--- src/rtl/key_reader_pkg.sv ---
// Shared types and default timing constants for the push-button reader.
// Defaults assume a 24 MHz system clock.
package key_reader_pkg;

  // Per-channel debounce FSM states
  typedef enum logic [1:0] {
    StIdle      = 2'b00,
    StDbPress   = 2'b01,
    StPressed   = 2'b10,
    StDbRelease = 2'b11
  } key_state_e;

  localparam int unsigned DefaultNumKeys        = 2;
  localparam int unsigned DefaultDebounceCycles = 480_000;     // 20 ms
  localparam int unsigned DefaultLongCycles     = 24_000_000;  // 1 s

endpackage

--- src/rtl/key_channel.sv ---
// One push-button channel: 2-flop synchroniser, debounce FSM, hold counter and
// registered level / press / release / long-press outputs.
module key_channel
  import key_reader_pkg::*;
#(
  parameter int unsigned DEBOUNCE_CYCLES = DefaultDebounceCycles,
  parameter int unsigned LONG_CYCLES     = DefaultLongCycles
) (
  input  logic clk_i,
  input  logic rst_ni,
  input  logic key_ni,
  output logic level_o,
  output logic press_o,
  output logic release_o,
  output logic long_o
);

  localparam int unsigned DbW   = $clog2(DEBOUNCE_CYCLES);
  localparam int unsigned HoldW = $clog2(LONG_CYCLES);

  localparam logic [DbW-1:0]   DbLast   = DbW'(DEBOUNCE_CYCLES - 1);
  localparam logic [HoldW-1:0] HoldLast = HoldW'(LONG_CYCLES - 1);

  logic sync1_q, sync2_q;
  logic s;

  key_state_e       state_q, state_d;
  logic [DbW-1:0]   db_cnt_q, db_cnt_d;
  logic [HoldW-1:0] hold_cnt_q, hold_cnt_d;
  logic             long_fired_q, long_fired_d;
  logic             level_q, level_d;
  logic             press_q, press_d;
  logic             release_q, release_d;
  logic             long_q, long_d;
  logic             hold_adv;

  // Sync flops reset to 1 so a key held through reset must be re-debounced
  always_ff @(posedge clk_i or negedge rst_ni) begin
    if (!rst_ni) begin
      sync1_q <= 1'b1;
      sync2_q <= 1'b1;
    end else begin
      sync1_q <= key_ni;
      sync2_q <= sync1_q;
    end
  end

  assign s = sync2_q;

  always_comb begin
    state_d      = state_q;
    db_cnt_d     = db_cnt_q;
    hold_cnt_d   = hold_cnt_q;
    long_fired_d = long_fired_q;
    level_d      = level_q;
    press_d      = 1'b0;
    release_d    = 1'b0;
    long_d       = 1'b0;
    hold_adv     = 1'b0;

    unique case (state_q)
      StIdle: begin
        if (!s) begin
          state_d  = StDbPress;
          db_cnt_d = '0;
        end
      end
      StDbPress: begin
        if (s) begin
          state_d  = StIdle;
          db_cnt_d = '0;
        end else if (db_cnt_q == DbLast) begin
          state_d      = StPressed;
          press_d      = 1'b1;
          level_d      = 1'b1;
          hold_cnt_d   = '0;
          long_fired_d = 1'b0;
        end else begin
          db_cnt_d = db_cnt_q + 1'b1;
        end
      end
      StPressed: begin
        if (s) begin
          state_d  = StDbRelease;
          db_cnt_d = '0;
        end else begin
          hold_adv = 1'b1;
        end
      end
      StDbRelease: begin
        if (!s) begin
          // Release bounce: back to held, and this sample still counts as held time
          state_d  = StPressed;
          hold_adv = 1'b1;
        end else if (db_cnt_q == DbLast) begin
          state_d   = StIdle;
          release_d = 1'b1;
          level_d   = 1'b0;
        end else begin
          db_cnt_d = db_cnt_q + 1'b1;
        end
      end
      default: state_d = StIdle;
    endcase

    // Hold counter saturates at its last value; long_fired blocks a second pulse
    if (hold_adv && !long_fired_q) begin
      if (hold_cnt_q == HoldLast) begin
        long_d       = 1'b1;
        long_fired_d = 1'b1;
      end else begin
        hold_cnt_d = hold_cnt_q + 1'b1;
      end
    end
  end

  always_ff @(posedge clk_i or negedge rst_ni) begin
    if (!rst_ni) begin
      state_q      <= StIdle;
      db_cnt_q     <= '0;
      hold_cnt_q   <= '0;
      long_fired_q <= 1'b0;
      level_q      <= 1'b0;
      press_q      <= 1'b0;
      release_q    <= 1'b0;
      long_q       <= 1'b0;
    end else begin
      state_q      <= state_d;
      db_cnt_q     <= db_cnt_d;
      hold_cnt_q   <= hold_cnt_d;
      long_fired_q <= long_fired_d;
      level_q      <= level_d;
      press_q      <= press_d;
      release_q    <= release_d;
      long_q       <= long_d;
    end
  end

  assign level_o   = level_q;
  assign press_o   = press_q;
  assign release_o = release_q;
  assign long_o    = long_q;

endmodule

--- src/rtl/key_reader.sv ---
// Debounced reader for NUM_KEYS active-low push buttons; each channel is
// fully independent.
module key_reader
  import key_reader_pkg::*;
#(
  parameter int unsigned NUM_KEYS        = DefaultNumKeys,
  parameter int unsigned DEBOUNCE_CYCLES = DefaultDebounceCycles,
  parameter int unsigned LONG_CYCLES     = DefaultLongCycles
) (
  input  logic                sys_clk,
  input  logic                sys_rst_n,
  input  logic [NUM_KEYS-1:0] key_n,
  output logic [NUM_KEYS-1:0] key_level,
  output logic [NUM_KEYS-1:0] key_press,
  output logic [NUM_KEYS-1:0] key_release,
  output logic [NUM_KEYS-1:0] key_long
);

  for (genvar g = 0; g < NUM_KEYS; g++) begin : g_key
    key_channel #(
      .DEBOUNCE_CYCLES(DEBOUNCE_CYCLES),
      .LONG_CYCLES    (LONG_CYCLES)
    ) u_channel (
      .clk_i    (sys_clk),
      .rst_ni   (sys_rst_n),
      .key_ni   (key_n[g]),
      .level_o  (key_level[g]),
      .press_o  (key_press[g]),
      .release_o(key_release[g]),
      .long_o   (key_long[g])
    );
  end

endmodule

--- config.mk ---
export PLATFORM = asap7
export DESIGN_NAME = key_reader
export DESIGN_NICKNAME = d
export VERILOG_FILES = /design/src/rtl/key_reader_pkg.sv /design/src/rtl/key_channel.sv /design/src/rtl/key_reader.sv
export SDC_FILE = /design/constraint.sdc
export NUM_CORES = 1
export LEC_CHECK = 0
export ABC_CLOCK_PERIOD_IN_PS = 510
export BUFFER_PORTS_ARGS = -buffer_cell BUFx2_ASAP7_75t_R
export CORE_MARGIN = 1.5
export CORE_UTILIZATION = 45
export CORNER = WC
export DETAILED_ROUTE_END_ITERATION = 6
export SLEW_MARGIN = 5
export SYNTH_ARGS = -nofsm -noshare
export SYNTH_HDL_FRONTEND = slang
export SYNTH_SLANG_ARGS = --single-unit
--- constraint.sdc ---
# times in ps, capacitances in fF
create_clock -name sys_clk -period 510 [get_ports sys_clk]
set_input_delay 0 -clock sys_clk [delete_from_list [all_inputs] [get_ports sys_clk]]
set_output_delay 0 -clock sys_clk [all_outputs]
set_load 2 [all_outputs]
==> reports/results.tsv, run 1 <==
stage	metric	value	unit
timing	worst_pin_slew	179	ps
cts	clock_latency	100	ps
floorplan	rows	50	
run_status	status	finished, final reports clean	
timing	max_freq	1960	MHz
critical_path	crit_family	simple AND/OR/NAND/NOR gates	
critical_path	cp_slowest_stage_delay	101	ps
synth	synth_xor_area_share	4.11	%
place	hpwlAfterDp	1130	µm
layout	final_cell_count_no_fill	916	
timing	finalClockSkew	8.56	ps
timing	slew_viol_final	0	
critical_path	crit_start	g_key[0].u_channel.db_cnt_q[5]$_DFFE_PN0P_	
timing	period_minus_slack	510	ps
place	dp.cells	882	
floorplan	core-area	186	µm²
synth	synth_seq_cells	106	
critical_path	required	580	ps
synth	ys_seq_area_share	46.8	%
route	route.vias.total	6135	
timing	period_share	100	%
synth	synth_top_cell_area_share	46.8	%
worst_hold_path	hold_class	input pin to async pin	
synth	avgSynthCellArea	0.139	µm²
synth	synthFlopType	DFFASRHQNx1	
timing	tns	0	ps
synth	synth_cell_types	27	
synth	synth-compound-area-share	12.4	%
timing	setup_violations	0	
grt	overflow	0	
timing	rsz0062_at_grt	yes	
floorplan	die_w	16.8	µm
critical_path	cp_cell_sequence	OR5x1 > OR2x2 > OR5x1 > OR4x1 > XOR2x2 > AND2x2	
power	leakage	1060	nW
critical_path	setup.worst_path.start_class	register	
floorplan	start_util	46.2	%
synth	synth-simple-area-share	29.2	%
critical_path	slowest_stage	DFFASRHQNx1	
power	power.density	2350	nW/µm²
floorplan	die_y	16.8	µm
synth	yosysWarnings	1	
cts	cts_tree	built	
critical_path	critPathArrivalTime	580	ps
cts	cts-root-buf	BUFx4	
run	drv_cap	0	
route	routed_via_density	6.70	
critical_path	r2r-start	g_key[0].u_channel.db_cnt_q[5]$_DFFE_PN0P_	
synth	synthesis.area	85.9	µm²
timing	hold_viol	0	
synth	yosysTopAreaCell	DFFASRHQNx1	
synth	synth.area.top_cells	DFFASRHQNx1 47%, AND3x1 5.0%, OR3x1 4.7%	
route	ant_nets	0	
critical_path	cp-end-kind	register	
grt	grt_util_all_layers	6.88	%
layout	antenna_cells	0	
critical_path	worst_r2r_path_depth	6	
route	drc	0	
critical_path	path_common_cell	OR5x1	
cts	clk_pin_slew	48	ps
route	post_drt_wl_per_cell	1.71	µm
synth	syn_inst	620	
layout	drive_gt1_share	27.7	%
critical_path	path_class	register to register	
cts	clock-sinks	106	
grt	grt_max_degree	52	
route	firstDrtPassIters	4	
synth	synthAdderAreaFrac	0	%
power	peakVddDrop	1.07	mV
floorplan	die_area	283	µm²
cts	numCtsBuffers	9	
timing	maxSlewHeadroom	44.2	%
critical_path	path_buf_inv	0	
layout	nFillCells	1025	
cts	htree_levels	3	
cts	clockBufferDepth	2	
critical_path	r2r_slack	0.1	ps
place	finalWeightedCongestion	0.569	
grt	grt_pass1_vias	5695	
layout	area_growth	17.8	%
grt	grt_first_pass_wirelength	2620	µm
synth	async_flop_share	100	%
floorplan	ios	12	
synth	synth_comb_area_leader	simple AND/OR/NAND/NOR gates	
critical_path	r2r-end	g_key[0].u_channel.db_cnt_q[16]$_DFFE_PN0P_	
route	wirelength	1560	µm
layout	final_net_count	815	
place	io_buffers	11	
route	drt_iter0_drc	160	
critical_path	crit_fanout	4	
-- tightest hold or removal path, cell delays in order --
cell   delay [ps]
BUFx2          19
BUFx2          23
BUFx2          23
BUFx4          40
BUFx2          48
-- worst max-delay path by stage --
stage	depth (start not counted)	endpoint
floorplan	7	g_key[1].u_channel.db_cnt_q[18]$_DFFE_PN0P_
global placement	6	g_key[1].u_channel.hold_cnt_q[6]$_DFF_PN0_
detailed placement	7	g_key[1].u_channel.hold_cnt_q[20]$_DFF_PN0_
CTS	6	g_key[0].u_channel.db_cnt_q[16]$_DFFE_PN0P_
global route	6	g_key[0].u_channel.db_cnt_q[16]$_DFFE_PN0P_
finish	6	g_key[0].u_channel.db_cnt_q[16]$_DFFE_PN0P_
-- routing by layer --
| layer | up-vias | track usage [%] | wire [µm] |
|---|---|---|---|
| M5 | 0 | 1.62 | 29 |
| M4 | 28 | 1.37 | 78 |
| M1 | 2393 | - | - |
| M7 | - | 0 | 0 |
| M3 | 218 | 14.7 | 820 |
| M2 | 3496 | 15.6 | 633 |
| M6 | 0 | 0 | 0 |
-- synth_stat cells, types with 19 or more instances --
library cell    n
OAI21x1        20
NAND2x1        30
AND3x1         49
OR3x1          46
AO21x1         39
OR4x1          31
AND2x2         26
INVx1          87
NOR2x1         26
BUFx2          36
DFFASRHQNx1   106
OR2x2          21
OR5x1          19
-- registers in the layout, summed over array words and instances (netlist names) --
| signal | flops |
|---|---|
| g_key.u_channel.long_o | 2 |
| g_key.u_channel.sync1_q | 2 |
| g_key.u_channel.db_cnt_q | 38 |
| g_key.u_channel.hold_cnt_q | 50 |
| g_key.u_channel.state_q | 4 |
| g_key.u_channel.level_o | 2 |
| g_key.u_channel.s | 2 |
| g_key.u_channel.press_o | 2 |
| g_key.u_channel.long_fired_q | 2 |
| g_key.u_channel.release_o | 2 |
-- report_power, final --
part / total (W) / switching [W] / internal (W)
Combinational: 0.0000221 / 0.0000149 / 0.00000636
Sequential: 0.000109 / 0.000000904 / 0.000108
Clock: 0.000107 / 0.0000626 / 0.0000443
Total: 0.000238 / 0.0000784 / 0.000159
-- cells in the final DEF (no fill, tap or decap), types with 26 or more instances in the layout --
master,instances
INVx1,87
DFFASRHQNx1,106
OR3x1,46
OR4x1,30
BUFx2,106
AND3x1,49
AO21x1,39
NOR2x1,26
TIEHIx1,106
NAND2x1,29
-- timing repair --
| item | 4_1_cts | 5_1_grt |
|---|---|---|
| setup endpoints to repair | 11 | 15 |
| gates cloned | 0 | 0 |
| setup buffers | 1 | 2 |
| hold buffers | 15 | 0 |
| pin swaps | 2 | 6 |
| endpoints found under the hold margin | 56 | 0 |
-- kinds of logic after synthesis --
logic type	count (synthesis)
other	1
AO/OA/AOI/OAI	101
buffers and inverters	123
XOR/XNOR	22
flip-flops	106
AND/OR/NAND/NOR	267
-- final cells by class --
cell class / instances / area, µm² / share of cell area [%]
multi-input combinational: 390 / 39.5 / 39.0
clock buffer: 13 / 1.52 / 1.50
timing repair buffer: 111 / 8.34 / 8.25
tap: 100 / 2.92 / 2.88
inverter: 87 / 3.81 / 3.76
tie: 106 / 4.64 / 4.58
clock inverter: 3 / 0.262 / 0.259
sequential: 106 / 40.2 / 39.7
-- through the flow --
stage | setup slack, ps | hold WS [ps] | utilization (%) | total power (W) | cell area (µm²)
global placement | -5.92 | 6.80 | 52.7 | 0.000132 | 97.9
global route | -11.3 | 4.81 | 54.4 | 0.000248 | 101
finish | 0.0959 | 5.12 | 54.4 | 0.000238 | 101
floorplan | -60.4 | -42.8 | - | 0.000126 | 90.8
detailed placement | -11.2 | 7.04 | 52.7 | 0.000133 | 97.9
CTS | 0.461 | 5.11 | 54.3 | 0.000241 | 101
Note: power is estimated with default switching activity, not from simulation.
==> run 2, diff against run 1 <==
--- a/config.mk
+++ b/config.mk
@@ -11,6 +11,7 @@
 export CORE_UTILIZATION = 45
 export CORNER = WC
 export DETAILED_ROUTE_END_ITERATION = 6
+export RECOVER_POWER = 50
 export SLEW_MARGIN = 5
 export SYNTH_ARGS = -nofsm -noshare
 export SYNTH_HDL_FRONTEND = slang
==> run 2 against run 1 <==
  * The run now ends with slew limit, setup timing unresolved
  * Clock-buffer cell count unchanged
  * Critical path type unchanged
  * Sequential power about the same
  * Clock skew increased by 0.14 ps
  * Setup slack got worse by 0.12 ps
  * Non-clock buffer count unchanged
==> reports/results.tsv, run 2 (synthesis gave the netlist of run 1 again) <==
stage	metric	value	unit
power	peakVddDrop	1.07	mV
route	routed_via_density	6.68	
timing	slew_viol_final	52	
cts	clock_latency	100	ps
critical_path	slowest_stage	DFFASRHQNx1	
layout	final_cell_area	101	µm²
power	power.density	2350	nW/µm²
layout	antenna_cells	0	
layout	final_net_count	815	
timing	hold_viol	0	
timing	rsz0062_at_grt	yes	
critical_path	cp_cell_sequence	OR5x1 > OR2x2 > OR5x1 > OR4x1 > XOR2x2 > AND2x2	
timing	max_freq	1960	MHz
run_status	violations	slew limit, setup timing	
timing	setup_ws	-0.0223	ps
grt	grt_max_degree	52	
timing	maxSlewHeadroom	-12.0	%
cts	htree_levels	3	
route	wirelength_m2	631	µm
floorplan	die_w	16.8	µm
floorplan	die_area	283	µm²
floorplan	ios	12	
timing	setup_violations	1	
grt	grt_pass1_vias	5695	
critical_path	required	580	ps
critical_path	critPathArrivalTime	580	ps
route	m4WireLength	83	µm
run	drv_cap	0	
place	io_buffers	11	
critical_path	path_buf_inv	0	
route	drc	0	
floorplan	die_y	16.8	µm
layout	largest_register_ff_count	50	
place	hpwlAfterDp	1130	µm
grt	grt_first_pass_wirelength	2620	µm
grt	grt_util_all_layers	6.88	%
floorplan	core-area	186	µm²
grt	overflow	0	
critical_path	r2r_slack	-0.02	ps
layout	top_regs	g_key.u_channel.hold_cnt_q x50, g_key.u_channel.db_cnt_q x38, g_key.u_channel.state_q x4	
layout	final_common_cell	BUFx2	
timing	period_share	100	%
critical_path	cp_slowest_stage_delay	101	ps
critical_path	crit_fanout	4	
route	ant_nets	0	
layout	regMostFlops	g_key.u_channel.hold_cnt_q	
critical_path	cp-end-kind	register	
cts	numCtsBuffers	9	
cts	clk_pin_slew	48	ps
place	pre_cts_slack	-11.2	ps
critical_path	r2r-end	g_key[0].u_channel.db_cnt_q[16]$_DFFE_PN0P_	
cts	cts-root-buf	BUFx4	
run_status	status	finished, violations left	
power	leakage	1060	nW
worst_hold_path	hold_class	input pin to async pin	
cts	cts_tree	built	
critical_path	path_class	register to register	
layout	area_growth	17.6	%
route	dr_wl_m3	817	µm
critical_path	path_common_cell	OR5x1	
critical_path	worst_r2r_path_depth	6	
route	wirelength	1560	µm
cts	clockBufferDepth	2	
critical_path	crit_family	simple AND/OR/NAND/NOR gates	
route	drt_iter0_drc	166	
timing	period_minus_slack	510	ps
critical_path	setup.worst_path.start_class	register	
timing	finalClockSkew	8.70	ps
place	finalWeightedCongestion	0.569	
layout	final_cell_mix	108 x BUFx2, 106 x DFFASRHQNx1, 106 x TIEHIx1	
critical_path	r2r-start	g_key[0].u_channel.db_cnt_q[5]$_DFFE_PN0P_	
route	route.vias.total	6122	
route	post_drt_wl_per_cell	1.70	µm
cts	clock-sinks	106	
place	placed_area	97.9	µm²
route	highest_layer	M5	
layout	drive_gt1_share	27.7	%
floorplan	rows	50	
route	firstDrtPassIters	4	
timing	worst_pin_slew	359	ps
floorplan	start_util	46.2	%
-- run 2: worst register-to-register path, stage delays in order (launching register included) --
cell and delay [ps]:
DFFASRHQNx1 101, OR5x1 85, OR2x2 45, OR5x1 91, OR4x1 76, XOR2x2 56
AND2x2 29
-- run 2: repair_timing --
action / in CTS / in global routing
endpoints found under the setup margin: 11 / 15
setup buffers: 1 / 2
hold endpoints to repair: 56 / 0
hold buffers: 15 / 0
pin swaps: 2 / 6
-- run 2: how the worst max path moves through the flow --
stage | from | endpoint | cells after the start
4_1_cts | g_key[0].u_channel.db_cnt_q[0]$_DFFE_PN0P_ | g_key[0].u_channel.db_cnt_q[16]$_DFFE_PN0P_ | 6
5_1_grt | g_key[0].u_channel.db_cnt_q[5]$_DFFE_PN0P_ | g_key[0].u_channel.db_cnt_q[16]$_DFFE_PN0P_ | 6
2_1_floorplan | g_key[1].u_channel.db_cnt_q[0]$_DFFE_PN0P_ | g_key[1].u_channel.db_cnt_q[18]$_DFFE_PN0P_ | 7
6_report | g_key[0].u_channel.db_cnt_q[5]$_DFFE_PN0P_ | g_key[0].u_channel.db_cnt_q[16]$_DFFE_PN0P_ | 6
3_3_place_gp | g_key[1].u_channel.db_cnt_q[2]$_DFFE_PN0P_ | g_key[1].u_channel.hold_cnt_q[6]$_DFF_PN0_ | 6
3_5_place_dp | g_key[1].u_channel.db_cnt_q[2]$_DFFE_PN0P_ | g_key[1].u_channel.hold_cnt_q[20]$_DFF_PN0_ | 7
-- run 2: routing by layer --
metal  GRT usage (%)  up-vias
M6                 0        0
M7                 0        -
M4              1.37       26
M5              1.62        0
M3              14.7      226
M1                 -     2393
M2              15.6     3477
-- run 2: power by group --
part           switching (W)  internal, W  total [W]
combinational      0.0000149   0.00000613  0.0000219
clock              0.0000626    0.0000443   0.000107
sequential       0.000000903     0.000108   0.000109
-- run 2: final cells by class --
cell class,instances,area (µm²)
fill,1028,84.9
sequential,106,40.2
multi-input combinational,390,39.5
timing repair buffer,111,8.22
tie,106,4.64
inverter,87,3.81
tap,100,2.92
clock buffer,13,1.52
clock inverter,3,0.262
-- run 2: metrics by stage --
step           instances  util [%]  hold slack [ps]  setup TNS, ps  power (W)
2_1_floorplan        725         -            -42.8           -236   0.000126
3_3_place_gp         882      52.7             6.80          -24.9   0.000132
3_5_place_dp         882      52.7             7.04          -47.5   0.000133
4_1_cts              914      54.3             5.11              0   0.000241
5_1_grt              916      54.3             3.87          -23.4   0.000248
6_report             916      54.3             2.87        -0.0223   0.000238
